This run uses the IHP SG13G2 PDK with a modified .lib file. The gates' delay, capacitance and power values were changed, so the results differ from those of the original IHP SG13G2. The other PDK files (.lef, .gds, wire RC) are unchanged.

## src/rtl/weight_stream_loader.sv

```systemverilog
// weight_stream_loader
// Reads a strided block of weight words from the weight buffer, optionally
// replays it for several passes, and streams the words out through a
// valid/ready port. Reads are credit-limited so the output FIFO can never
// overflow, whatever the consumer does.
//
// state   | meaning
// --------+---------------------------------------------------------------
// IDLE    | waiting for start; config latched on the start cycle
// PRELOAD | preload_req high, waiting for the DMA to report the buffer full
// READ    | issuing buffer reads while credit is available
// DRAIN   | all reads issued; waiting for returns and the FIFO to empty
// FLUSH   | aborted; FIFO cleared, discarding reads still in flight
module weight_stream_loader #(
    parameter int ADDR_W     = 16,
    parameter int DATA_W     = 128,
    parameter int CNT_W      = 17,
    parameter int RD_LAT     = 2,
    parameter int FIFO_DEPTH = 4,
    parameter int PRELOAD_EN = 1
) (
    input  logic              clk,
    input  logic              rst_n,
    input  logic              start_i,
    input  logic              abort_i,
    input  logic [ADDR_W-1:0] cfg_base_i,
    input  logic [ADDR_W-1:0] cfg_stride_i,
    input  logic [CNT_W-1:0]  cfg_count_i,
    input  logic [7:0]        cfg_repeat_i,
    output logic              busy_o,
    output logic              done_o,
    output logic              done_abort_o,
    output logic              preload_req_o,
    output logic [ADDR_W-1:0] preload_base_o,
    output logic [CNT_W-1:0]  preload_count_o,
    input  logic              preload_done_i,
    output logic              bmg_en_o,
    output logic [ADDR_W-1:0] bmg_addr_o,
    input  logic [DATA_W-1:0] bmg_data_i,
    output logic              out_valid_o,
    input  logic              out_ready_i,
    output logic [DATA_W-1:0] out_data_o,
    output logic              out_last_o
);

    localparam int PW = $clog2(FIFO_DEPTH);
    localparam int CW = PW + 1;

    typedef enum logic [2:0] {S_IDLE, S_PRELOAD, S_READ, S_DRAIN, S_FLUSH} state_t;

    state_t              state_q, state_d;
    logic [ADDR_W-1:0]   base_q, base_d, stride_q, stride_d, addr_q, addr_d;
    logic [CNT_W-1:0]    count_q, count_d, beat_q, beat_d;
    logic [7:0]          repeat_q, repeat_d, pass_q, pass_d;
    logic [RD_LAT-1:0]   en_pipe_q, last_pipe_q;
    logic [CW-1:0]       inflight_q, fcnt_q;
    logic [PW-1:0]       wr_ptr_q, rd_ptr_q;
    logic [DATA_W:0]     fifo_mem_q [FIFO_DEPTH];

    logic issue, issue_last, flush, credit_ok, ret_valid, ret_last, push, pop;

    // credit counts the FIFO occupancy plus every read that is still on its way
    assign credit_ok = ({1'b0, inflight_q} + {1'b0, fcnt_q}) < (CW + 1)'(FIFO_DEPTH);
    assign ret_valid = en_pipe_q[RD_LAT-1];
    assign ret_last  = last_pipe_q[RD_LAT-1];
    assign push      = ret_valid && !flush && (state_q != S_FLUSH);
    assign pop       = out_valid_o && out_ready_i;

    assign busy_o          = (state_q != S_IDLE);
    assign preload_base_o  = base_q;
    assign preload_count_o = count_q;
    assign bmg_en_o        = issue;
    assign bmg_addr_o      = addr_q;
    assign out_valid_o     = (fcnt_q != '0);
    assign out_data_o      = out_valid_o ? fifo_mem_q[rd_ptr_q][DATA_W-1:0] : '0;
    assign out_last_o      = out_valid_o & fifo_mem_q[rd_ptr_q][DATA_W];

    // next-state, read issue and address/beat/pass sequencing
    always_comb begin
        state_d       = state_q;
        base_d        = base_q;
        stride_d      = stride_q;
        count_d       = count_q;
        repeat_d      = repeat_q;
        beat_d        = beat_q;
        pass_d        = pass_q;
        addr_d        = addr_q;
        issue         = 1'b0;
        issue_last    = 1'b0;
        flush         = 1'b0;
        done_o        = 1'b0;
        done_abort_o  = 1'b0;
        preload_req_o = 1'b0;
        case (state_q)
            S_IDLE: begin
                if (start_i) begin
                    base_d   = cfg_base_i;
                    stride_d = cfg_stride_i;
                    count_d  = cfg_count_i;
                    repeat_d = (cfg_repeat_i == 8'd0) ? 8'd1 : cfg_repeat_i;
                    beat_d   = '0;
                    pass_d   = '0;
                    addr_d   = cfg_base_i;
                    if (cfg_count_i == '0)  state_d = S_DRAIN;
                    else if (PRELOAD_EN != 0) state_d = S_PRELOAD;
                    else                      state_d = S_READ;
                end
            end
            S_PRELOAD: begin
                preload_req_o = 1'b1;
                if (abort_i) begin
                    flush   = 1'b1;
                    state_d = S_FLUSH;
                end else if (preload_done_i) begin
                    state_d = S_READ;
                end
            end
            S_READ: begin
                if (abort_i) begin
                    flush   = 1'b1;
                    state_d = S_FLUSH;
                end else if (credit_ok) begin
                    issue = 1'b1;
                    if (beat_q == count_q - CNT_W'(1)) begin
                        if (pass_q == repeat_q - 8'd1) begin
                            issue_last = 1'b1;
                            state_d    = S_DRAIN;
                        end else begin
                            beat_d = '0;
                            pass_d = pass_q + 8'd1;
                            addr_d = base_q;
                        end
                    end else begin
                        beat_d = beat_q + CNT_W'(1);
                        addr_d = addr_q + stride_q;
                    end
                end
            end
            S_DRAIN: begin
                if (abort_i) begin
                    flush   = 1'b1;
                    state_d = S_FLUSH;
                end else if (inflight_q == '0 && fcnt_q == '0) begin
                    done_o  = 1'b1;
                    state_d = S_IDLE;
                end
            end
            S_FLUSH: begin
                if (inflight_q == '0) begin
                    done_o       = 1'b1;
                    done_abort_o = 1'b1;
                    state_d      = S_IDLE;
                end
            end
            default: state_d = S_IDLE;
        endcase
    end

    // FSM state and latched run configuration/counters
    always_ff @(posedge clk or negedge rst_n) begin
        if (!rst_n) begin
            state_q  <= S_IDLE;
            base_q   <= '0;
            stride_q <= '0;
            count_q  <= '0;
            repeat_q <= '0;
            beat_q   <= '0;
            pass_q   <= '0;
            addr_q   <= '0;
        end else begin
            state_q  <= state_d;
            base_q   <= base_d;
            stride_q <= stride_d;
            count_q  <= count_d;
            repeat_q <= repeat_d;
            beat_q   <= beat_d;
            pass_q   <= pass_d;
            addr_q   <= addr_d;
        end
    end

    // read-return pipe matching the buffer latency, plus outstanding-read count
    always_ff @(posedge clk or negedge rst_n) begin
        if (!rst_n) begin
            en_pipe_q   <= '0;
            last_pipe_q <= '0;
            inflight_q  <= '0;
        end else begin
            en_pipe_q[0]   <= issue;
            last_pipe_q[0] <= issue_last;
            for (int i = 1; i < RD_LAT; i++) begin
                en_pipe_q[i]   <= en_pipe_q[i-1];
                last_pipe_q[i] <= last_pipe_q[i-1];
            end
            inflight_q <= inflight_q + CW'(issue) - CW'(ret_valid);
        end
    end

    // FIFO pointers and occupancy; abort empties it in one cycle
    always_ff @(posedge clk or negedge rst_n) begin
        if (!rst_n) begin
            wr_ptr_q <= '0;
            rd_ptr_q <= '0;
            fcnt_q   <= '0;
        end else if (flush) begin
            wr_ptr_q <= '0;
            rd_ptr_q <= '0;
            fcnt_q   <= '0;
        end else begin
            if (push) wr_ptr_q <= wr_ptr_q + PW'(1);
            if (pop)  rd_ptr_q <= rd_ptr_q + PW'(1);
            fcnt_q <= fcnt_q + CW'(push) - CW'(pop);
        end
    end

    // FIFO storage; contents are masked at the output while empty
    always_ff @(posedge clk) begin
        if (push) fifo_mem_q[wr_ptr_q] <= {ret_last, bmg_data_i};
    end

endmodule
```

## config.mk

```make
export PLATFORM = ihp-sg13g2
export DESIGN_NAME = weight_stream_loader
export DESIGN_NICKNAME = d
export VERILOG_FILES = /design/src/rtl/weight_stream_loader.sv
export SDC_FILE = /design/constraint.sdc
export NUM_CORES = 1
export LEC_CHECK = 0
export BUFFER_PORTS_ARGS = -buffer_cell sg13g2_buf_2
export CAP_MARGIN = 20
export CORE_ASPECT_RATIO = 0.9
export CORE_MARGIN = 24
export CORE_UTILIZATION = 45
export CTS_CLUSTER_SIZE = 7
export DETAILED_ROUTE_END_ITERATION = 12
export GPL_ROUTABILITY_DRIVEN = 0
export LIB_FILES = /design/modified/sg13g2_stdcell_typ_1p20V_25C.lib
export PLACE_DENSITY = 0.68
export REMOVE_ABC_BUFFERS = 1
export SLEW_MARGIN = 0
export SYNTH_ARGS = -nofsm -noshare
export SYNTH_HDL_FRONTEND = slang
export SYNTH_SLANG_ARGS = --single-unit
```

## constraint.sdc

```tcl
create_clock -name clk -period 6.73 [get_ports clk]
set_input_delay 0.673 -clock clk [delete_from_list [all_inputs] [get_ports clk]]
set_output_delay 0.673 -clock clk [all_outputs]
set_load 0.1 [all_outputs]
```

## ihp-sg13g2_excerpts/config.mk

```make
# Some lines of ihp-sg13g2/config.mk
# The design's config.mk overrides what is set with ?=.
export DONT_USE_CELLS += \
sg13g2_lgcp_1 \
sg13g2_sighold \
sg13g2_slgcp_1 \
sg13g2_dfrbp_2
export IO_PLACER_V ?= Metal2
export IO_PLACER_H ?= Metal3
export MIN_ROUTING_LAYER    ?= Metal2
export MAX_ROUTING_LAYER    ?= Metal5
```

## ihp-sg13g2_excerpts/tech.lef

```lef
# Some lines of ihp-sg13g2/lef/sg13g2_tech.lef
LAYER Metal2
  TYPE ROUTING ;
  DIRECTION VERTICAL ;
  PITCH 0.48 ;
  WIDTH 0.20 ;
END Metal2
LAYER Metal3
  TYPE ROUTING ;
  DIRECTION HORIZONTAL ;
  PITCH 0.42 ;
  WIDTH 0.20 ;
END Metal3
LAYER Metal4
  TYPE ROUTING ;
  DIRECTION VERTICAL ;
  PITCH 0.48 ;
  WIDTH 0.20 ;
END Metal4
LAYER Metal5
  TYPE ROUTING ;
  DIRECTION HORIZONTAL ;
  PITCH 0.42 ;
  WIDTH 0.20 ;
END Metal5
# Some lines of ihp-sg13g2/lef/sg13g2_stdcell.lef
SITE CoreSite
  CLASS CORE ;
  SIZE 0.48 BY 3.78 ;
END CoreSite
```

## ihp-sg13g2_excerpts/setRC.tcl

```tcl
# Some lines of ihp-sg13g2/setRC.tcl
# Resistance in kohm and capacitance in pF, per um of wire. Final timing uses extracted values instead.
set_layer_rc -layer Metal2 -resistance 2.53519E-03 -capacitance 1.69121E-04
set_layer_rc -layer Metal3 -resistance 1.54329E-03 -capacitance 1.82832E-04
set_layer_rc -layer Metal4 -resistance 6.31424E-04 -capacitance 1.66454E-04
set_layer_rc -layer Metal5 -resistance 6.84051E-04 -capacitance 8.57431E-05
set_wire_rc -signal -resistance 2.07259E-03 -capacitance 1.73072E-04
set_wire_rc -clock -resistance 2.48603E-03 -capacitance 1.44812E-04
```

## ihp-sg13g2_excerpts/modified/cells.lib

```liberty
/* modified .lib: these are not the original PDK's values */
/* Excerpt of the modified library that the flow read. It holds, for a selection of cell families,
   the type with the most total area after synthesis of run 1. It also covers part of the worst
   setup path after synthesis of run 1. Delay tables are given for some arcs of that path, cut to
   the rows and columns near its slews and loads. Where several tables fit an arc's edges, the
   slowest sets its delay; tables that set no delay on this path are left out. The other tables are
   samples, cut to their first index points. Other cells, attributes and tables are omitted. */
/* /design/modified/sg13g2_stdcell_typ_1p20V_25C.lib (modified) */
library (sg13g2_stdcell_typ_1p20V_25C) {
  delay_model : table_lookup;
  capacitive_load_unit (1,pf);
  leakage_power_unit : "1pW";
  time_unit : "1ns";
  voltage_unit : "1V";
  nom_voltage : 1.2;
  power_lut_template (POWER_7x7ds1) {
    variable_1 : input_transition_time;
    variable_2 : total_output_net_capacitance;
  }
  lu_table_template (TIMING_DELAY_7x7ds1) {
    variable_1 : input_net_transition;
    variable_2 : total_output_net_capacitance;
  }
  power_lut_template (passive_POWER_7x1ds1) {
    variable_1 : input_transition_time;
  }
  cell (sg13g2_a21oi_1) {
    area : 9.072;
    cell_leakage_power : 58.3833;
    pin (Y) {
      direction : "output";
      function : "!((A1*A2)+B1)";
    }
    pin (A1) {
      direction : "input";
      capacitance : 0.00304406;
    }
    pin (A2) {
      direction : "input";
      capacitance : 0.00307998;
    }
    pin (B1) {
      direction : "input";
      capacitance : 0.00290707;
    }
  }
  cell (sg13g2_a22oi_1) {
    area : 10.8486;
    pin (Y) {
      direction : "output";
      function : "!((A1*A2)+(B1*B2))";
      timing () {
        related_pin : "A1";
        timing_sense : negative_unate;
        timing_type : combinational;
        when : "(A2 * B1)";
        cell_rise (TIMING_DELAY_7x7ds1) {
          index_1 ("0.0966, 0.174");
          index_2 ("0.001, 0.0234");
          values ( \
            "0.111558, 0.297644", \
            "0.134165, 0.335347" \
          );
        }
      }
    }
    pin (A1) {
      direction : "input";
      capacitance : 0.00313465;
    }
    pin (A2) {
      direction : "input";
      capacitance : 0.00312665;
    }
    pin (B1) {
      direction : "input";
      capacitance : 0.00306825;
    }
    pin (B2) {
      direction : "input";
      capacitance : 0.00304554;
    }
  }
  cell (sg13g2_and2_1) {
    area : 9.072;
    cell_leakage_power : 115.592;
    pin (X) {
      direction : "output";
      function : "(A*B)";
      internal_power () {
        related_pin : "B";
        rise_power (POWER_7x7ds1) {
          index_1 ("0.0186, 0.0966, 0.174");
          index_2 ("0.001, 0.0234, 0.039");
          values ( \
            "0.00572132, 0.006016, 0.00601772", \
            "0.00554082, 0.0058046, 0.00587514", \
            "0.00550794, 0.00572782, 0.00575328" \
          );
        }
      }
    }
    pin (A) {
      direction : "input";
      capacitance : 0.00345788;
    }
    pin (B) {
      direction : "input";
      capacitance : 0.00344912;
    }
  }
  cell (sg13g2_and4_1) {
    area : 14.5152;
    pin (X) {
      direction : "output";
      function : "(A*B*C*D)";
      timing () {
        related_pin : "A";
        timing_sense : positive_unate;
        timing_type : combinational;
        cell_rise (TIMING_DELAY_7x7ds1) {
          index_1 ("0.174, 0.3294, 0.6408");
          index_2 ("0.001, 0.0234");
          values ( \
            "0.266112, 0.399574", \
            "0.324709, 0.461354", \
            "0.408549, 0.555255" \
          );
        }
      }
    }
    pin (A) {
      direction : "input";
      capacitance : 0.00322289;
    }
    pin (B) {
      direction : "input";
      capacitance : 0.00339427;
    }
    pin (C) {
      direction : "input";
      capacitance : 0.00338802;
    }
    pin (D) {
      direction : "input";
      capacitance : 0.00339884;
    }
  }
  cell (sg13g2_buf_1) {
    area : 7.2576;
    cell_leakage_power : 65.087;
    pin (X) {
      direction : "output";
      function : "A";
    }
    pin (A) {
      direction : "input";
      capacitance : 0.00269343;
    }
  }
  cell (sg13g2_buf_8) {
    area : 23.5872;
    pin (X) {
      direction : "output";
      function : "A";
      timing () {
        related_pin : "A";
        timing_sense : positive_unate;
        timing_type : combinational;
        cell_rise (TIMING_DELAY_7x7ds1) {
          index_1 ("0.0186, 0.0966, 0.174, 0.3294");
          index_2 ("0.001, 0.1872, 0.312");
          values ( \
            "0.0569878, 0.131285, 0.17603", \
            "0.0955521, 0.171049, 0.215641", \
            "0.120642, 0.198141, 0.242638", \
            "0.156921, 0.238973, 0.283109" \
          );
        }
      }
    }
    pin (A) {
      direction : "input";
      capacitance : 0.0101933;
    }
  }
  cell (sg13g2_dfrbpq_1) {
    area : 48.9888;
    cell_leakage_power : 546.252;
    pin (Q) {
      direction : "output";
      function : "IQ";
      timing () {
        related_pin : "CLK";
        timing_sense : non_unate;
        timing_type : rising_edge;
        cell_fall (TIMING_DELAY_7x7ds1) {
          index_1 ("0.0186, 0.0966");
          index_2 ("0.108, 0.18, 0.3");
          values ( \
            "0.543141, 0.760971, 1.12378", \
            "0.594777, 0.813239, 1.1754" \
          );
        }
      }
    }
    pin (CLK) {
      direction : "input";
      capacitance : 0.00340671;
      internal_power () {
        rise_power (passive_POWER_7x1ds1) {
          index_1 ("0.0186, 0.0966");
          values ( \
            "0.012041, 0.0116199" \
          );
        }
      }
    }
    pin (D) {
      direction : "input";
      capacitance : 0.00174613;
    }
    pin (RESET_B) {
      direction : "input";
      capacitance : 0.00625659;
    }
    ff (IQ,IQN) {
      clear : "RESET_B'";
      clocked_on : "CLK";
      next_state : "D";
    }
  }
  cell (sg13g2_inv_1) {
    area : 5.4432;
    cell_leakage_power : 59.223;
    pin (Y) {
      direction : "output";
      function : "!(A)";
      timing () {
        related_pin : "A";
        timing_sense : negative_unate;
        timing_type : combinational;
        cell_rise (TIMING_DELAY_7x7ds1) {
          index_1 ("0.0186, 0.0966, 0.174");
          index_2 ("0.001, 0.0234, 0.039");
          values ( \
            "0.0359882, 0.14857, 0.22424", \
            "0.0697084, 0.222913, 0.301598", \
            "0.0865538, 0.281803, 0.369665" \
          );
        }
      }
    }
    pin (A) {
      direction : "input";
      capacitance : 0.00384238;
    }
  }
  cell (sg13g2_mux2_1) {
    area : 18.144;
    cell_leakage_power : 268.51;
    pin (X) {
      direction : "output";
      function : "(!S*A0)+(S*A1)";
      internal_power () {
        related_pin : "S";
        rise_power (POWER_7x7ds1) {
          index_1 ("0.0186, 0.0966");
          index_2 ("0.001, 0.0234");
          values ( \
            "0.0058999, 0.00614729", \
            "0.00584053, 0.00607537" \
          );
        }
      }
    }
    pin (A0) {
      direction : "input";
      capacitance : 0.00272494;
    }
    pin (A1) {
      direction : "input";
      capacitance : 0.00282692;
    }
    pin (S) {
      direction : "input";
      capacitance : 0.0049493;
    }
  }
  cell (sg13g2_mux2_2) {
    area : 19.9584;
    pin (X) {
      direction : "output";
      function : "(!S*A0)+(S*A1)";
      timing () {
        related_pin : "S";
        timing_sense : positive_unate;
        timing_type : combinational;
        when : "(!A0 * A1)";
        cell_fall (TIMING_DELAY_7x7ds1) {
          index_1 ("0.0966, 0.174");
          index_2 ("0.001, 0.0468");
          values ( \
            "0.294227, 0.438309", \
            "0.338517, 0.484524" \
          );
        }
      }
    }
    pin (A0) {
      direction : "input";
      capacitance : 0.00271664;
    }
    pin (A1) {
      direction : "input";
      capacitance : 0.00281776;
    }
    pin (S) {
      direction : "input";
      capacitance : 0.00494134;
    }
  }
  cell (sg13g2_nand2_1) {
    area : 7.2576;
    cell_leakage_power : 49.5598;
    pin (Y) {
      direction : "output";
      function : "!(A*B)";
    }
    pin (A) {
      direction : "input";
      capacitance : 0.00349198;
    }
    pin (B) {
      direction : "input";
      capacitance : 0.00360353;
    }
  }
  cell (sg13g2_nand2_2) {
    area : 10.8864;
    pin (Y) {
      direction : "output";
      function : "!(A*B)";
      timing () {
        related_pin : "B";
        timing_sense : negative_unate;
        timing_type : combinational;
        cell_fall (TIMING_DELAY_7x7ds1) {
          index_1 ("0.0186, 0.0966");
          index_2 ("0.001, 0.0468");
          values ( \
            "0.0402478, 0.159822", \
            "0.0688266, 0.204184" \
          );
        }
      }
    }
    pin (A) {
      direction : "input";
      capacitance : 0.00676586;
    }
    pin (B) {
      direction : "input";
      capacitance : 0.00691289;
    }
  }
  cell (sg13g2_nor2_1) {
    area : 7.2576;
    cell_leakage_power : 46.4372;
    pin (Y) {
      direction : "output";
      function : "!(A+B)";
    }
    pin (A) {
      direction : "input";
      capacitance : 0.00328393;
    }
    pin (B) {
      direction : "input";
      capacitance : 0.00315258;
    }
  }
  cell (sg13g2_nor2_2) {
    area : 10.8864;
    pin (Y) {
      direction : "output";
      function : "!(A+B)";
      timing () {
        related_pin : "B";
        timing_sense : negative_unate;
        timing_type : combinational;
        cell_rise (TIMING_DELAY_7x7ds1) {
          index_1 ("0.0186, 0.0966, 0.174");
          index_2 ("0.0234, 0.039, 0.0648");
          values ( \
            "0.118187, 0.17252, 0.261516", \
            "0.158558, 0.214111, 0.30373", \
            "0.192319, 0.252786, 0.344873" \
          );
        }
      }
    }
    pin (A) {
      direction : "input";
      capacitance : 0.00626759;
    }
    pin (B) {
      direction : "input";
      capacitance : 0.00605267;
    }
  }
  cell (sg13g2_o21ai_1) {
    area : 9.072;
    cell_leakage_power : 134.238;
    pin (Y) {
      direction : "output";
      function : "!((A1+A2)*B1)";
      timing () {
        related_pin : "A1";
        timing_sense : negative_unate;
        timing_type : combinational;
        cell_rise (TIMING_DELAY_7x7ds1) {
          index_1 ("0.0186, 0.0966");
          index_2 ("0.001, 0.0234");
          values ( \
            "0.078873, 0.26388", \
            "0.112511, 0.302118" \
          );
        }
      }
    }
    pin (A1) {
      direction : "input";
      capacitance : 0.00364127;
    }
    pin (A2) {
      direction : "input";
      capacitance : 0.00360785;
    }
    pin (B1) {
      direction : "input";
      capacitance : 0.0034664;
    }
  }
  cell (sg13g2_or3_1) {
    area : 12.7008;
    cell_leakage_power : 81.6884;
    pin (X) {
      direction : "output";
      function : "(A+B+C)";
      timing () {
        related_pin : "A";
        timing_sense : positive_unate;
        timing_type : combinational;
        cell_rise (TIMING_DELAY_7x7ds1) {
          index_1 ("0.0186, 0.0966");
          index_2 ("0.001, 0.0234, 0.039");
          values ( \
            "0.0716576, 0.146739, 0.195257", \
            "0.117041, 0.192559, 0.241033" \
          );
        }
      }
    }
    pin (A) {
      direction : "input";
      capacitance : 0.00332061;
    }
    pin (B) {
      direction : "input";
      capacitance : 0.00323537;
    }
    pin (C) {
      direction : "input";
      capacitance : 0.00307594;
    }
  }
  cell (sg13g2_tiehi) {
    area : 7.2576;
    cell_leakage_power : 60.3887;
    pin (L_HI) {
      direction : "output";
      function : "1";
    }
  }
  cell (sg13g2_xnor2_1) {
    area : 14.5152;
    cell_leakage_power : 210.348;
    pin (Y) {
      direction : "output";
      function : "!(A^B)";
      timing () {
        related_pin : "A";
        timing_sense : non_unate;
        timing_type : combinational;
        cell_rise (TIMING_DELAY_7x7ds1) {
          index_1 ("0.0186, 0.0966, 0.174");
          index_2 ("0.001, 0.0234");
          values ( \
            "0.0679951, 0.233019", \
            "0.102422, 0.273229", \
            "0.123809, 0.307959" \
          );
        }
      }
    }
    pin (A) {
      direction : "input";
      capacitance : 0.00787051;
    }
    pin (B) {
      direction : "input";
      capacitance : 0.00712363;
    }
  }
}
```

The following results are with the modified .lib, not the original.
Use of the excerpt's cells after synthesis of run 1
{"lib_cell": "dfrbpq_1", "count": 631, "area_um2": 30911.9}
{"lib_cell": "mux2_1", "count": 579, "area_um2": 10505.4}
{"lib_cell": "and2_1", "count": 146, "area_um2": 1324.5}
{"lib_cell": "buf_1", "count": 172, "area_um2": 1248.3}
{"lib_cell": "o21ai_1", "count": 88, "area_um2": 798.3}
{"lib_cell": "xnor2_1", "count": 41, "area_um2": 595.1}
{"lib_cell": "nor2_1", "count": 66, "area_um2": 479.0}
{"lib_cell": "nand2_1", "count": 63, "area_um2": 457.2}
{"lib_cell": "a21oi_1", "count": 40, "area_um2": 362.9}
{"lib_cell": "buf_8", "count": 8, "area_um2": 188.7}
{"lib_cell": "a22oi_1", "count": 16, "area_um2": 173.6}
{"lib_cell": "inv_1", "count": 31, "area_um2": 168.7}
{"lib_cell": "and4_1", "count": 9, "area_um2": 130.6}
{"lib_cell": "or3_1", "count": 6, "area_um2": 76.2}
{"lib_cell": "mux2_2", "count": 1, "area_um2": 20.0}
{"lib_cell": "nand2_2", "count": 1, "area_um2": 10.9}
{"lib_cell": "nor2_2", "count": 1, "area_um2": 10.9}
{"lib_cell": "tiehi", "count": 1, "area_um2": 7.3}
{"lib_cell": "other types (21)", "count": 331, "area_um2": 7108.8}
{"lib_cell": "total", "count": 2231, "area_um2": 54578.4}

Slew, load and delay along the worst setup path after synthesis of run 1
OpenSTA, ideal clock, no wires.
{"block": "synth_path_start", "path_type": "flip-flop to flip-flop", "launch_clk_at_ns": 0.0000}
{"lib_cell": "dfrbpq_1", "pins": "CLK->Q", "edge_in_out": "rise->fall", "in_slew_ns": 0.0000, "fanout": 2, "load_cap_pF": 0.1100, "cell_delay_ns": 0.5369, "out_arrival_ns": 0.5369}
{"lib_cell": "buf_8", "pins": "A->X", "edge_in_out": "fall->fall", "in_slew_ns": 0.4621, "fanout": 6, "load_cap_pF": 0.0212, "cell_delay_ns": 0.1938, "out_arrival_ns": 0.7307}
{"lib_cell": "nor4_2", "pins": "A->Y", "edge_in_out": "fall->rise", "in_slew_ns": 0.0434, "fanout": 3, "load_cap_pF": 0.0100, "cell_delay_ns": 0.2059, "out_arrival_ns": 0.9366}
{"lib_cell": "and4_1", "pins": "A->X", "edge_in_out": "rise->rise", "in_slew_ns": 0.2419, "fanout": 1, "load_cap_pF": 0.0104, "cell_delay_ns": 0.3481, "out_arrival_ns": 1.2847}
{"lib_cell": "buf_8", "pins": "A->X", "edge_in_out": "rise->rise", "in_slew_ns": 0.1126, "fanout": 7, "load_cap_pF": 0.0273, "cell_delay_ns": 0.1114, "out_arrival_ns": 1.3962}
{"lib_cell": "nand4_1", "pins": "B->Y", "edge_in_out": "rise->fall", "in_slew_ns": 0.0319, "fanout": 1, "load_cap_pF": 0.0049, "cell_delay_ns": 0.1281, "out_arrival_ns": 1.5243}
{"lib_cell": "mux2_2", "pins": "S->X", "edge_in_out": "fall->fall", "in_slew_ns": 0.1389, "fanout": 2, "load_cap_pF": 0.0121, "cell_delay_ns": 0.3537, "out_arrival_ns": 1.8780}
{"lib_cell": "nor4_2", "pins": "A->Y", "edge_in_out": "fall->rise", "in_slew_ns": 0.0995, "fanout": 2, "load_cap_pF": 0.0072, "cell_delay_ns": 0.2081, "out_arrival_ns": 2.0861}
{"lib_cell": "and4_1", "pins": "D->X", "edge_in_out": "rise->rise", "in_slew_ns": 0.1610, "fanout": 1, "load_cap_pF": 0.0046, "cell_delay_ns": 0.3131, "out_arrival_ns": 2.3992}
{"lib_cell": "buf_4", "pins": "A->X", "edge_in_out": "rise->rise", "in_slew_ns": 0.0726, "fanout": 4, "load_cap_pF": 0.0183, "cell_delay_ns": 0.1163, "out_arrival_ns": 2.5156}
{"lib_cell": "a21oi_2", "pins": "A2->Y", "edge_in_out": "rise->fall", "in_slew_ns": 0.0384, "fanout": 3, "load_cap_pF": 0.0122, "cell_delay_ns": 0.0981, "out_arrival_ns": 2.6136}
{"lib_cell": "nor2_2", "pins": "B->Y", "edge_in_out": "fall->rise", "in_slew_ns": 0.0900, "fanout": 3, "load_cap_pF": 0.0311, "cell_delay_ns": 0.1825, "out_arrival_ns": 2.7961}
{"lib_cell": "buf_8", "pins": "A->X", "edge_in_out": "rise->rise", "in_slew_ns": 0.1772, "fanout": 10, "load_cap_pF": 0.0475, "cell_delay_ns": 0.1408, "out_arrival_ns": 2.9369}
{"lib_cell": "nand2_2", "pins": "B->Y", "edge_in_out": "rise->fall", "in_slew_ns": 0.0443, "fanout": 1, "load_cap_pF": 0.0032, "cell_delay_ns": 0.0556, "out_arrival_ns": 2.9924}
{"lib_cell": "a22oi_1", "pins": "A1->Y", "edge_in_out": "fall->rise", "in_slew_ns": 0.1170, "fanout": 1, "load_cap_pF": 0.0017, "cell_delay_ns": 0.1237, "out_arrival_ns": 3.1162}
{"block": "synth_capture", "t_arrival_ns": 3.1162, "t_required_ns": 6.5429, "path_slack_ns": 3.4267}

The following results are with the modified .lib, not the original.
==> qor.txt, run 1 <==
run status: finished with violations
failing checks: fanout limit
Pleak: 3820 nW
Crit path buffers/inverters: 5
Die Wd: 415 µm
Crit Path Max Fanout: 8
critical path, cell by cell: buf_4 -> buf_1 -> buf_1 -> buf_1 -> mux4_1 -> and2_1 -> buf_2
HP Class: reg2reg
pin count of the biggest net entering global routing: 17
Slowest cell on crit path: mux4_1
flop and latch count out of synthesis: 631
nature of the critical path endpoint: output port
Hold Crit Depth: 0
Post-Syn Area: 0.0546 mm²
initial antenna violation count: 0
CTS root buf: buf_16
area grow syn2layout: 22.2%
first-pass GRT wire length: 163000 µm
critical path data arrival time: 3.23 ns
Final min period: 3.90 ns
IO Port Bufs: 374
Syn Inst Count: 2231
period utilisation layout: 58.0%
Final ANT Viol Nets: 0
internal power: 0.00980 W
Worst-Margin Slew: 1.18 ns
crit start category: flip-flop
CTS Buf Count: 108
# resized after CTS: 0
Max Fclk: 0.256 GHz
Worst VDD drop: 2.68 mV
critical path class: reg2out
core area: 0.119 mm²
Worst-Skew Late Latency: 0.38 ns
max-fanout violation count: 1
Psw: 0.00462 W
Nets: 3419
# IOs: 375
Pwr Density: 216 mW/mm²
1st-pass router iterations: 5
DR vias: 19300
Initial Util: 45.8%
layout cell share with drive strength beyond 1: 15.6%
Iteration-0 DRC Markers: 663
num rows: 86
Hold WS: 0.266 ns
gr ovfl total: 0
Sw Share: 32.0%
CTS tree: done
worst reg-to-reg path cell count: 12
vias per cell: 5.96
clk sinks: 631
post-synthesis cell type count: 39
Die ar.: 0.157 mm²
RSZ-0062 raised after global routing: false
family with the most delay on the worst path: buffers and inverters
Worst path max stage delay: 0.61 ns
final slew viol count: 0
DPL Wire Length: 85800 µm
Die Ht: 378 µm
Util after Layout: 55.9%
vias in the first global route: 21200
Max Cap Viol: 0
pre-CTS setup slack: 2.83 ns
Critical Path RT: 6.06 ns
clock-pin slew on the worst setup and hold paths: 0.03 ns
most used cell, CP: buf_1
worst setup margin: 2.83 ns
drt total wl: 109000 µm
Top FF cell, synth: dfrbpq_1
# hold bufs at CTS: 0
clock power share: 20.2%
Max-slew headroom: 52.9%
Routed wire per std cell: 33.7 µm
Reg power frac: 51.8%
GRT Overall Usage: 8.88%
logic gate share of total power: 28.0%
antenna cells: 0
Tap Count: 0
number of buffers inserted by post-CTS setup repair: 0
sequential area share after synthesis: 56.6%
Mapped Avg Cell Area: 24.5 µm²
clk buf depth: 3
DRC: 0
H-tree depth: 4
final hold violations: 0
final-report setup violation count: 0
WP depth: 7
skew final: 0.0169 ns
Syn. warnings: 1
==> worst paths after layout <==
| kind | from | endpoint | slack, ns |
|---|---|---|---|
| max | rd_ptr_q[0]$_DFFE_PN0P_ | out_data_o[1] | 2.83 |
| min | en_pipe_q[0]$_DFF_PN0_ | en_pipe_q[1]$_DFF_PN0_ | 0.27 |
| max reg2reg | preload_count_o[1]$_DFFE_PN0P_ | beat_q[3]$_DFFE_PN0P_ | 2.99 |
| min reg2reg | en_pipe_q[0]$_DFF_PN0_ | en_pipe_q[1]$_DFF_PN0_ | 0.27 |
| max in group asynchronous | rst_n | rd_ptr_q[0]$_DFFE_PN0P_ | 4.91 |
| min in group asynchronous | rst_n | stride_q[13]$_DFFE_PN0P_ | 0.58 |
==> sequential cells by signal, indices dropped and copies added, names as in the netlist, 3 cells and up <==
register / flops
repeat_q: 8
state_q: 3
preload_count_o: 17
pass_q: 8
stride_q: 16
preload_base_o: 16
inflight_q: 3
fcnt_q: 3
fifo_mem_q: 516
bmg_addr_o: 16
beat_q: 17
==> routing by layer <==
metal	track usage [%]	vias to the layer above	wire length, µm
Metal3	15.1	209	51200
Metal2	20.7	8935	56800
Metal5	0	-	0
Metal4	0.128	0	1130
Metal1	-	10100	-
==> kinds of logic (layout without fill, tap and decap cells) <==
group,Yosys count,in the layout,share of synthesized area (%)
flip-flops,631,631,56.6
multiplexers,709,709,28.3
other,1,516,0.0133
AO/OA/AOI/OAI,161,161,2.87
AND/OR/NAND/NOR,434,434,7.19
XOR/XNOR,60,60,1.60
buffers and inverters,235,722,3.40
==> layout make-up <==
cell class	count	area, µm²
clock buffers	114	5170
clock inverters	1	5.44
multi-input cells	1364	21800
fillers	5989	52500
repair buffers	573	4850
flip-flops and latches	631	30900
inverters	34	191
tie cells	516	3740
==> power by group through the flow <==
stage	Clock, W	Combinational [W]	Sequential, W
final	0.00292	0.00404	0.00746
after global routing	0.00310	0.00431	0.00754
after CTS	0.00296	0.00408	0.00746
after detailed placement	0	0.00405	0.00750
after global placement	0	0.00400	0.00746
after floorplan	0	0.00324	0.00798
==> through the flow <==
step	total power, W	instances	setup TNS, ns	instance area [µm²]
2_1_floorplan	0.0112	2545	-2339.79	56700
3_3_place_gp	0.0115	3118	0	61500
3_5_place_dp	0.0116	3118	0	61500
4_1_cts	0.0145	3233	0	66700
5_1_grt	0.0150	3233	0	66700
6_report	0.0144	3233	0	66700
==> layout by cell type (no fill, tap or decap), drive strengths merged, types with 41 or more instances in the layout <==
master | netlist | routed
buf | 201 | 687
dfrbpq | 631 | 631
mux2 | 580 | 580
tiehi | 1 | 516
and2 | 146 | 146
mux4 | 129 | 129
o21ai | 88 | 88
nor2 | 67 | 67
nand2 | 64 | 64
a21oi | 42 | 42
xnor2 | 41 | 41
==> synthesized netlist by cell type, types with 2 or more instances <==
cell	instances	share of area, %
a21o_1	7	0.16
xnor2_1	41	1.1
and3_1	2	0.047
o21ai_1	88	1.5
nand4_1	12	0.24
nand2_1	63	0.84
a22oi_1	16	0.32
inv_2	3	0.040
dfrbpq_1	631	57
nor2_1	66	0.88
buf_1	172	2.3
a21oi_1	40	0.66
and2_1	146	2.4
mux2_1	579	19
or4_1	4	0.11
nor4_2	3	0.12
nor4_1	17	0.34
nand2b_1	18	0.30
a221oi_1	8	0.21
nor2b_1	18	0.30
nand3_1	24	0.40
and4_1	9	0.24
buf_2	14	0.23
nor3_1	30	0.50
mux4_1	129	9.0
a21oi_2	2	0.053
or3_1	6	0.14
or2_1	8	0.13
buf_4	7	0.19
buf_8	8	0.35
inv_1	31	0.31
nand3b_1	4	0.093
xor2_1	19	0.51
Power figures use the tool's default switching activity.
==> run 2: changes to the inputs <==
Clock period 6.73 ns to 3.76 ns, I/O delays scaled along.
The following results are with the modified .lib, not the original.
==> run 2 against run 1 <==
Compared with the run above: worst setup slack got worse by 2.6 ns; first-iteration DRC count increased by 28%; total power increased by 79%; clock skew decreased by 0.0017 ns; the run still ends with fanout limit unresolved.
==> qor.txt, run 2 (same netlist as run 1, synthesis figures left out) <==
placed cell count: 3140 (+0.71%)
Iteration-0 DRC Markers: 846 (+28%)
number of buffers inserted by post-CTS setup repair: 0 (unchanged)
final hold violations: 0 (unchanged)
max-fanout violation count: 1 (unchanged)
WL Metal3: 51400 µm (+0.37%)
uppermost layer routed: Metal4
Final min period: 3.51 ns
WP depth: 10 (+3)
Slowest cell on crit path: a221oi_1
max FFs per register: 516 (unchanged)
Hold Crit Depth: 3 (+3)
core area: 0.119 mm² (unchanged)
fillers: 5957 (-0.53%)
Placed Instance Area: 0.0617 mm² (+0.40%)
most common cell after layout, fill and taps aside: dfrbpq_1
post-route standard cell area excluding fillers: 0.0669 mm² (+0.37%)
skew final: 0.0152 ns (-0.00171 ns)
Worst path max stage delay: 0.56 ns (-0.05 ns)
nature of the critical path endpoint: flip-flop
# resized after CTS: 0 (unchanged)
initial antenna violation count: 0 (unchanged)
Max Fclk: 0.285 GHz
critical path data arrival time: 3.70 ns (+0.47 ns)
IO Port Bufs: 374 (unchanged)
Pleak: 3800 nW (-0.30%)
DR vias: 19400 (+0.71%)
Metal4 wire length: 1080 µm (-4.7%)
Routed wire per std cell: 34.0 µm (+0.60%)
H-tree depth: 4 (unchanged)
worst setup margin: 0.252 ns (-2.58 ns)
clock-pin slew on the worst setup and hold paths: 0.03 ns (about the same)
vias per cell: 5.96 (about the same)
wl on Metal2: 58100 µm (+2.2%)
Worst-Skew Late Latency: 0.38 ns (about the same)
area grow syn2layout: 22.6%
CTS tree: done
Critical Path RT: 3.96 ns (-2.10 ns)
most frequent cells in the layout: dfrbpq_1, mux2_1, tiehi
# hold bufs at CTS: 0 (unchanged)
antenna cells: 0 (unchanged)
Nets: 3441 (+0.64%)
# IOs: 375 (unchanged)
Worst-Margin Slew: 0.544 ns (-0.637 ns)
Max Cap Viol: 0 (unchanged)
DRC: 0 (unchanged)
Crit path buffers/inverters: 0 (-5)
final slew viol count: 0 (unchanged)
Pwr Density: 386 mW/mm² (+79%)
Crit Path Max Fanout: 7 (-1)
critical path, cell by cell: nor4_2 -> and4_1 -> nand4_1 -> mux2_2 -> nor4_2 -> nand4_1 -> a221oi_1 -> nand3_1 -> xor2_1 -> nor2_1
RSZ-0062 raised after global routing: false
final-report setup violation count: 0 (unchanged)
family with the most delay on the worst path: simple AND/OR/NAND/NOR gates
pre-CTS setup slack: 0.335 ns (-2.49 ns)
period utilisation layout: 93.3%
Hold WS: 0.216 ns (-0.0499 ns)
crit start category: flip-flop
pin count of the biggest net entering global routing: 17 (unchanged)
DPL Wire Length: 85900 µm (+0.10%)
gr ovfl total: 0 (unchanged)
clk buf depth: 3 (unchanged)
Max-slew headroom: 78.3% (+25 points)
run status: finished with violations
drt total wl: 111000 µm (+1.3%)
Non-Filler Instances: 3255 (+0.68%)
num rows: 86 (unchanged)
clk sinks: 631 (unchanged)
worst reg-to-reg path cell count: 10 (-2)
first-pass GRT wire length: 163000 µm (+0.31%)
vias in the first global route: 21300 (+0.34%)
Tap Count: 0 (unchanged)
CTS root buf: buf_16
Die ar.: 0.157 mm² (unchanged)
1st-pass router iterations: 5 (unchanged)
Worst VDD drop: 7.05 mV (+160%)
Die Wd: 415 µm (unchanged)
critical path class: reg2reg
layout cell share with drive strength beyond 1: 16.3% (+0.72 points)
Final ANT Viol Nets: 0 (unchanged)
HP Class: in2reg
CTS Buf Count: 108 (unchanged)
GRT Overall Usage: 8.93% (+0.050 points)
Most flops, register: fifo_mem_q
Initial Util: 45.8% (unchanged)
failing checks: fanout limit
Die Ht: 378 µm (unchanged)
[run 2: worst register-to-register path, stage by stage (launching register included)]
cell and delay [ns]:
dfrbpq_1 0.33, nor4_2 0.28, and4_1 0.49, nand4_1 0.23
mux2_2 0.38, nor4_2 0.24, nand4_1 0.31, a221oi_1 0.56
nand3_1 0.25, xor2_1 0.18, nor2_1 0.08
[run 2: routing by layer]
metal	up-vias	GRT usage (%)
Metal1	10200	-
Metal2	9025	21.2
Metal5	-	0
Metal3	214	15.0
Metal4	0	0.00800
[run 2: power breakdown]
| group | internal [W] | switching, W |
|---|---|---|
| clock network | 0.00281 | 0.00242 |
| logic | 0.00226 | 0.00501 |
| registers | 0.0125 | 0.000853 |
[run 2: stage by stage]
| step | power [W] | utilization [%] | setup TNS (ns) |
|---|---|---|---|
| 6_report | 0.0258 | 56.1 | 0 |
| 3_5_place_dp | 0.0207 | 51.8 | 0 |
| 3_3_place_gp | 0.0206 | 51.8 | 0 |
| 2_1_floorplan | 0.0199 | - | -3896.75 |
| 4_1_cts | 0.0260 | 56.1 | 0 |
| 5_1_grt | 0.0268 | 56.1 | 0 |
[run 2: cell type report]
| cell class | instances | area [µm²] | share of cell area [%] |
|---|---|---|---|
| sequential | 631 | 30900 | 46.2 |
| timing repair buffer | 595 | 5100 | 7.62 |
| multi-input combinational | 1364 | 21800 | 32.6 |
| tie | 516 | 3740 | 5.60 |
| clock buffer | 114 | 5170 | 7.73 |
| clock inverter | 1 | 5.44 | 0.00813 |
| inverter | 34 | 191 | 0.285 |
[run 2: final timing paths]
kind	start	endpoint	slack (ns)
setup / recovery	preload_count_o[1]$_DFFE_PN0P_	pass_q[5]$_DFFE_PN0P_	0.25
hold / removal	cfg_stride_i[7]	stride_q[7]$_DFFE_PN0P_	0.22
setup reg to reg	preload_count_o[1]$_DFFE_PN0P_	pass_q[5]$_DFFE_PN0P_	0.25
hold reg to reg	last_pipe_q[0]$_DFF_PN0_	last_pipe_q[1]$_DFF_PN0_	0.27
max in group asynchronous	rst_n	rd_ptr_q[0]$_DFFE_PN0P_	2.38
min in group asynchronous	rst_n	preload_count_o[14]$_DFFE_PN0P_	0.31
==> run 3: changes to the inputs <==
Settings changed: CORE_ASPECT_RATIO 0.9 to default.
The following results are with the modified .lib, not the original.
==> run 3 against run 2 <==
Compared with the run above: the flow still finishes with violations (fanout limit); sequential power hardly changed; fmax increased by 2.8%; clock power barely moved; die area about the same; critical endpoint is now bmg_addr_o[1]$_DFFE_PN0P_; largest power group unchanged.
==> qor.txt, run 3 (same netlist as run 1, synthesis figures left out) <==
run status: finished with violations
failing checks: fanout limit
Iteration-0 DRC Markers: 906 (+7.1%)
max FFs per register: 516 (unchanged)
Final min period: 3.41 ns (-0.0954 ns)
Die Ht: 396 µm (+4.7%)
Final ANT Viol Nets: 0 (unchanged)
clk buf depth: 3 (unchanged)
worst setup margin: 0.347 ns (+0.0954 ns)
drt total wl: 110000 µm (about the same)
Sw Share: 32.2% (+0.16 points)
Nets: 3447 (+0.17%)
most used cell, CP: buf_1
Crit path buffers/inverters: 3 (+3)
final-report setup violation count: 0 (unchanged)
num rows: 91 (+5.8%)
Placed Instance Area: 0.0618 mm² (about the same)
crit start category: flip-flop
skew final: 0.0140 ns (-0.00125 ns)
Hold WS: 0.207 ns (-0.00868 ns)
Util after Layout: 56.0% (-0.18 points)
Tap Count: 0 (unchanged)
Max Cap Viol: 0 (unchanged)
post-route standard cell area excluding fillers: 0.0670 mm² (about the same)
clock-pin slew on the worst setup and hold paths: 0.02 ns (about the same)
Routed wire per std cell: 33.9 µm (-0.20%)
# IOs: 375 (unchanged)
CTS Buf Count: 108 (unchanged)
vias in the first global route: 21400 (+0.56%)
clock power share: 20.2% (about the same)
number of buffers inserted by post-CTS setup repair: 0 (unchanged)
critical path class: reg2reg
core area: 0.120 mm² (+0.41%)
IO Port Bufs: 374 (unchanged)
Crit Path Max Fanout: 8 (+1)
H-tree depth: 4 (unchanged)
Psw: 0.00835 W (+0.77%)
antenna cells: 0 (unchanged)
pin count of the biggest net entering global routing: 17 (unchanged)
layout cell share with drive strength beyond 1: 16.3% (about the same)
1st-pass router iterations: 5 (unchanged)
Worst-Margin Slew: 0.556 ns (+0.0116 ns)
final slew viol count: 0 (unchanged)
RSZ-0062 raised after global routing: false
Critical Path RT: 3.94 ns (-0.02 ns)
Max-slew headroom: 77.8% (-0.46 points)
vias per cell: 5.94 (-0.35%)
internal power: 0.0176 W (about the same)
nature of the critical path endpoint: flip-flop
Worst VDD drop: 6.41 mV (-9.1%)
Pleak: 3830 nW (+0.59%)
critical path data arrival time: 3.59 ns (-0.11 ns)
logic gate share of total power: 28.3% (+0.2 points)
GRT Overall Usage: 8.97% (+0.039 points)
Pwr Density: 387 mW/mm² (+0.18%)
Die Wd: 396 µm (-4.5%)
CTS tree: done
Initial Util: 45.6% (-0.19 points)
family with the most delay on the worst path: simple AND/OR/NAND/NOR gates
pre-CTS setup slack: 0.315 ns (-0.0202 ns)
total power: 0.0259 W (+0.27%)
Max Fclk: 0.293 GHz (+2.8%)
first-pass GRT wire length: 166000 µm (+1.4%)
max-fanout violation count: 1 (unchanged)
most frequent cells in the layout: dfrbpq_1, mux2_1, tiehi
most common cell after layout, fill and taps aside: dfrbpq_1
DRC: 0 (unchanged)
Worst-Skew Late Latency: 0.38 ns (about the same)
CTS root buf: buf_16
initial antenna violation count: 0 (unchanged)
Slowest cell on crit path: and4_2
DR vias: 19400 (-0.16%)
gr ovfl total: 0 (unchanged)
clk sinks: 631 (unchanged)
Worst path max stage delay: 0.49 ns (-0.07 ns)
area grow syn2layout: 22.7% (about the same)
final hold violations: 0 (unchanged)
HP Class: in2reg
critical path, cell by cell: nor4_2 -> and4_1 -> buf_1 -> nand3_1 -> xor2_1 -> nor4_2 -> and4_2 -> a21oi_2 -> nor2_2 -> buf_1 -> buf_1 -> nand2_1 -> o21ai_1
Die ar.: 0.157 mm² (about the same)
DPL Wire Length: 86600 µm (+0.80%)
Reg power frac: 51.6% (about the same)
period utilisation layout: 90.8% (-2.5 points)
Most flops, register: fifo_mem_q
[run 3: cell types whose count changed in the layout (fill, tap and decap cells not counted)]
| cell | before | now |
|---|---|---|
| and4_1 | 9 | 8 |
| and4_2 | 0 | 1 |
| buf_1 | 191 | 197 |
| buf_2 | 399 | 397 |
| buf_4 | 3 | 5 |
[run 3: what timing repair did]
| action | 4_1_cts | 5_1_grt |
|---|---|---|
| endpoints found under the setup margin | 0 | 3 |
| resized for setup | 0 | 1 |
| hold buffers | 0 | 0 |
[run 3: per-layer routing]
layer	global-route usage [%]	share of wire (%)	routed length (µm)
Metal4	0.0368	1.1	1260
Metal3	15.1	46	51200
Metal2	21.3	53	58000
Metal5	0	0.0036	4
[run 3: worst paths after layout]
| check | end | from | cells past startpoint | slack, ns |
|---|---|---|---|---|
| min in group asynchronous | preload_base_o[8]$_DFFE_PN0P_ | rst_n | 1 | 0.32 |
| max | bmg_addr_o[1]$_DFFE_PN0P_ | preload_count_o[1]$_DFFE_PN0P_ | 13 | 0.35 |
| max reg2reg | bmg_addr_o[1]$_DFFE_PN0P_ | preload_count_o[1]$_DFFE_PN0P_ | 13 | 0.35 |
| min reg2reg | en_pipe_q[1]$_DFF_PN0_ | en_pipe_q[0]$_DFF_PN0_ | 0 | 0.27 |
| max in group asynchronous | bmg_addr_o[6]$_DFFE_PN0P_ | rst_n | 4 | 2.48 |
| min | stride_q[14]$_DFFE_PN0P_ | cfg_stride_i[14] | 3 | 0.21 |
[run 3: through the flow]
step / std cells / setup TNS (ns)
6_report: 3261 / 0
5_1_grt: 3261 / 0
4_1_cts: 3261 / 0
3_5_place_dp: 3146 / 0
3_3_place_gp: 3146 / 0
2_1_floorplan: 2545 / -3896.75
[run 3: power groups by stage]
| stage | combinational [W] | sequential [W] | clock (W) |
|---|---|---|---|
| 2_1_floorplan | 0.00566 | 0.0143 | 0 |
| 3_3_place_gp | 0.00726 | 0.0134 | 0 |
| 3_5_place_dp | 0.00734 | 0.0134 | 0 |
| 4_1_cts | 0.00739 | 0.0134 | 0.00529 |
| 5_1_grt | 0.00783 | 0.0135 | 0.00554 |
| 6_report | 0.00733 | 0.0134 | 0.00523 |
[run 3: worst register-to-register path: stages, from the launching register on]
cell	delay (ns)
dfrbpq_1	0.34
nor4_2	0.26
and4_1	0.34
buf_1	0.18
nand3_1	0.23
xor2_1	0.21
nor4_2	0.20
and4_2	0.49
a21oi_2	0.19
nor2_2	0.14
buf_1	0.23
buf_1	0.22
nand2_1	0.11
o21ai_1	0.07
[run 3: cell type report]
class                      instances  area [µm²]
clock buffer                     114        5170
clock inverter                     1        5.44
fill                            6031       52700
inverter                          34         191
multi-input combinational       1364       21800
sequential                       631       30900
tie                              516        3740
timing repair buffer             601        5150
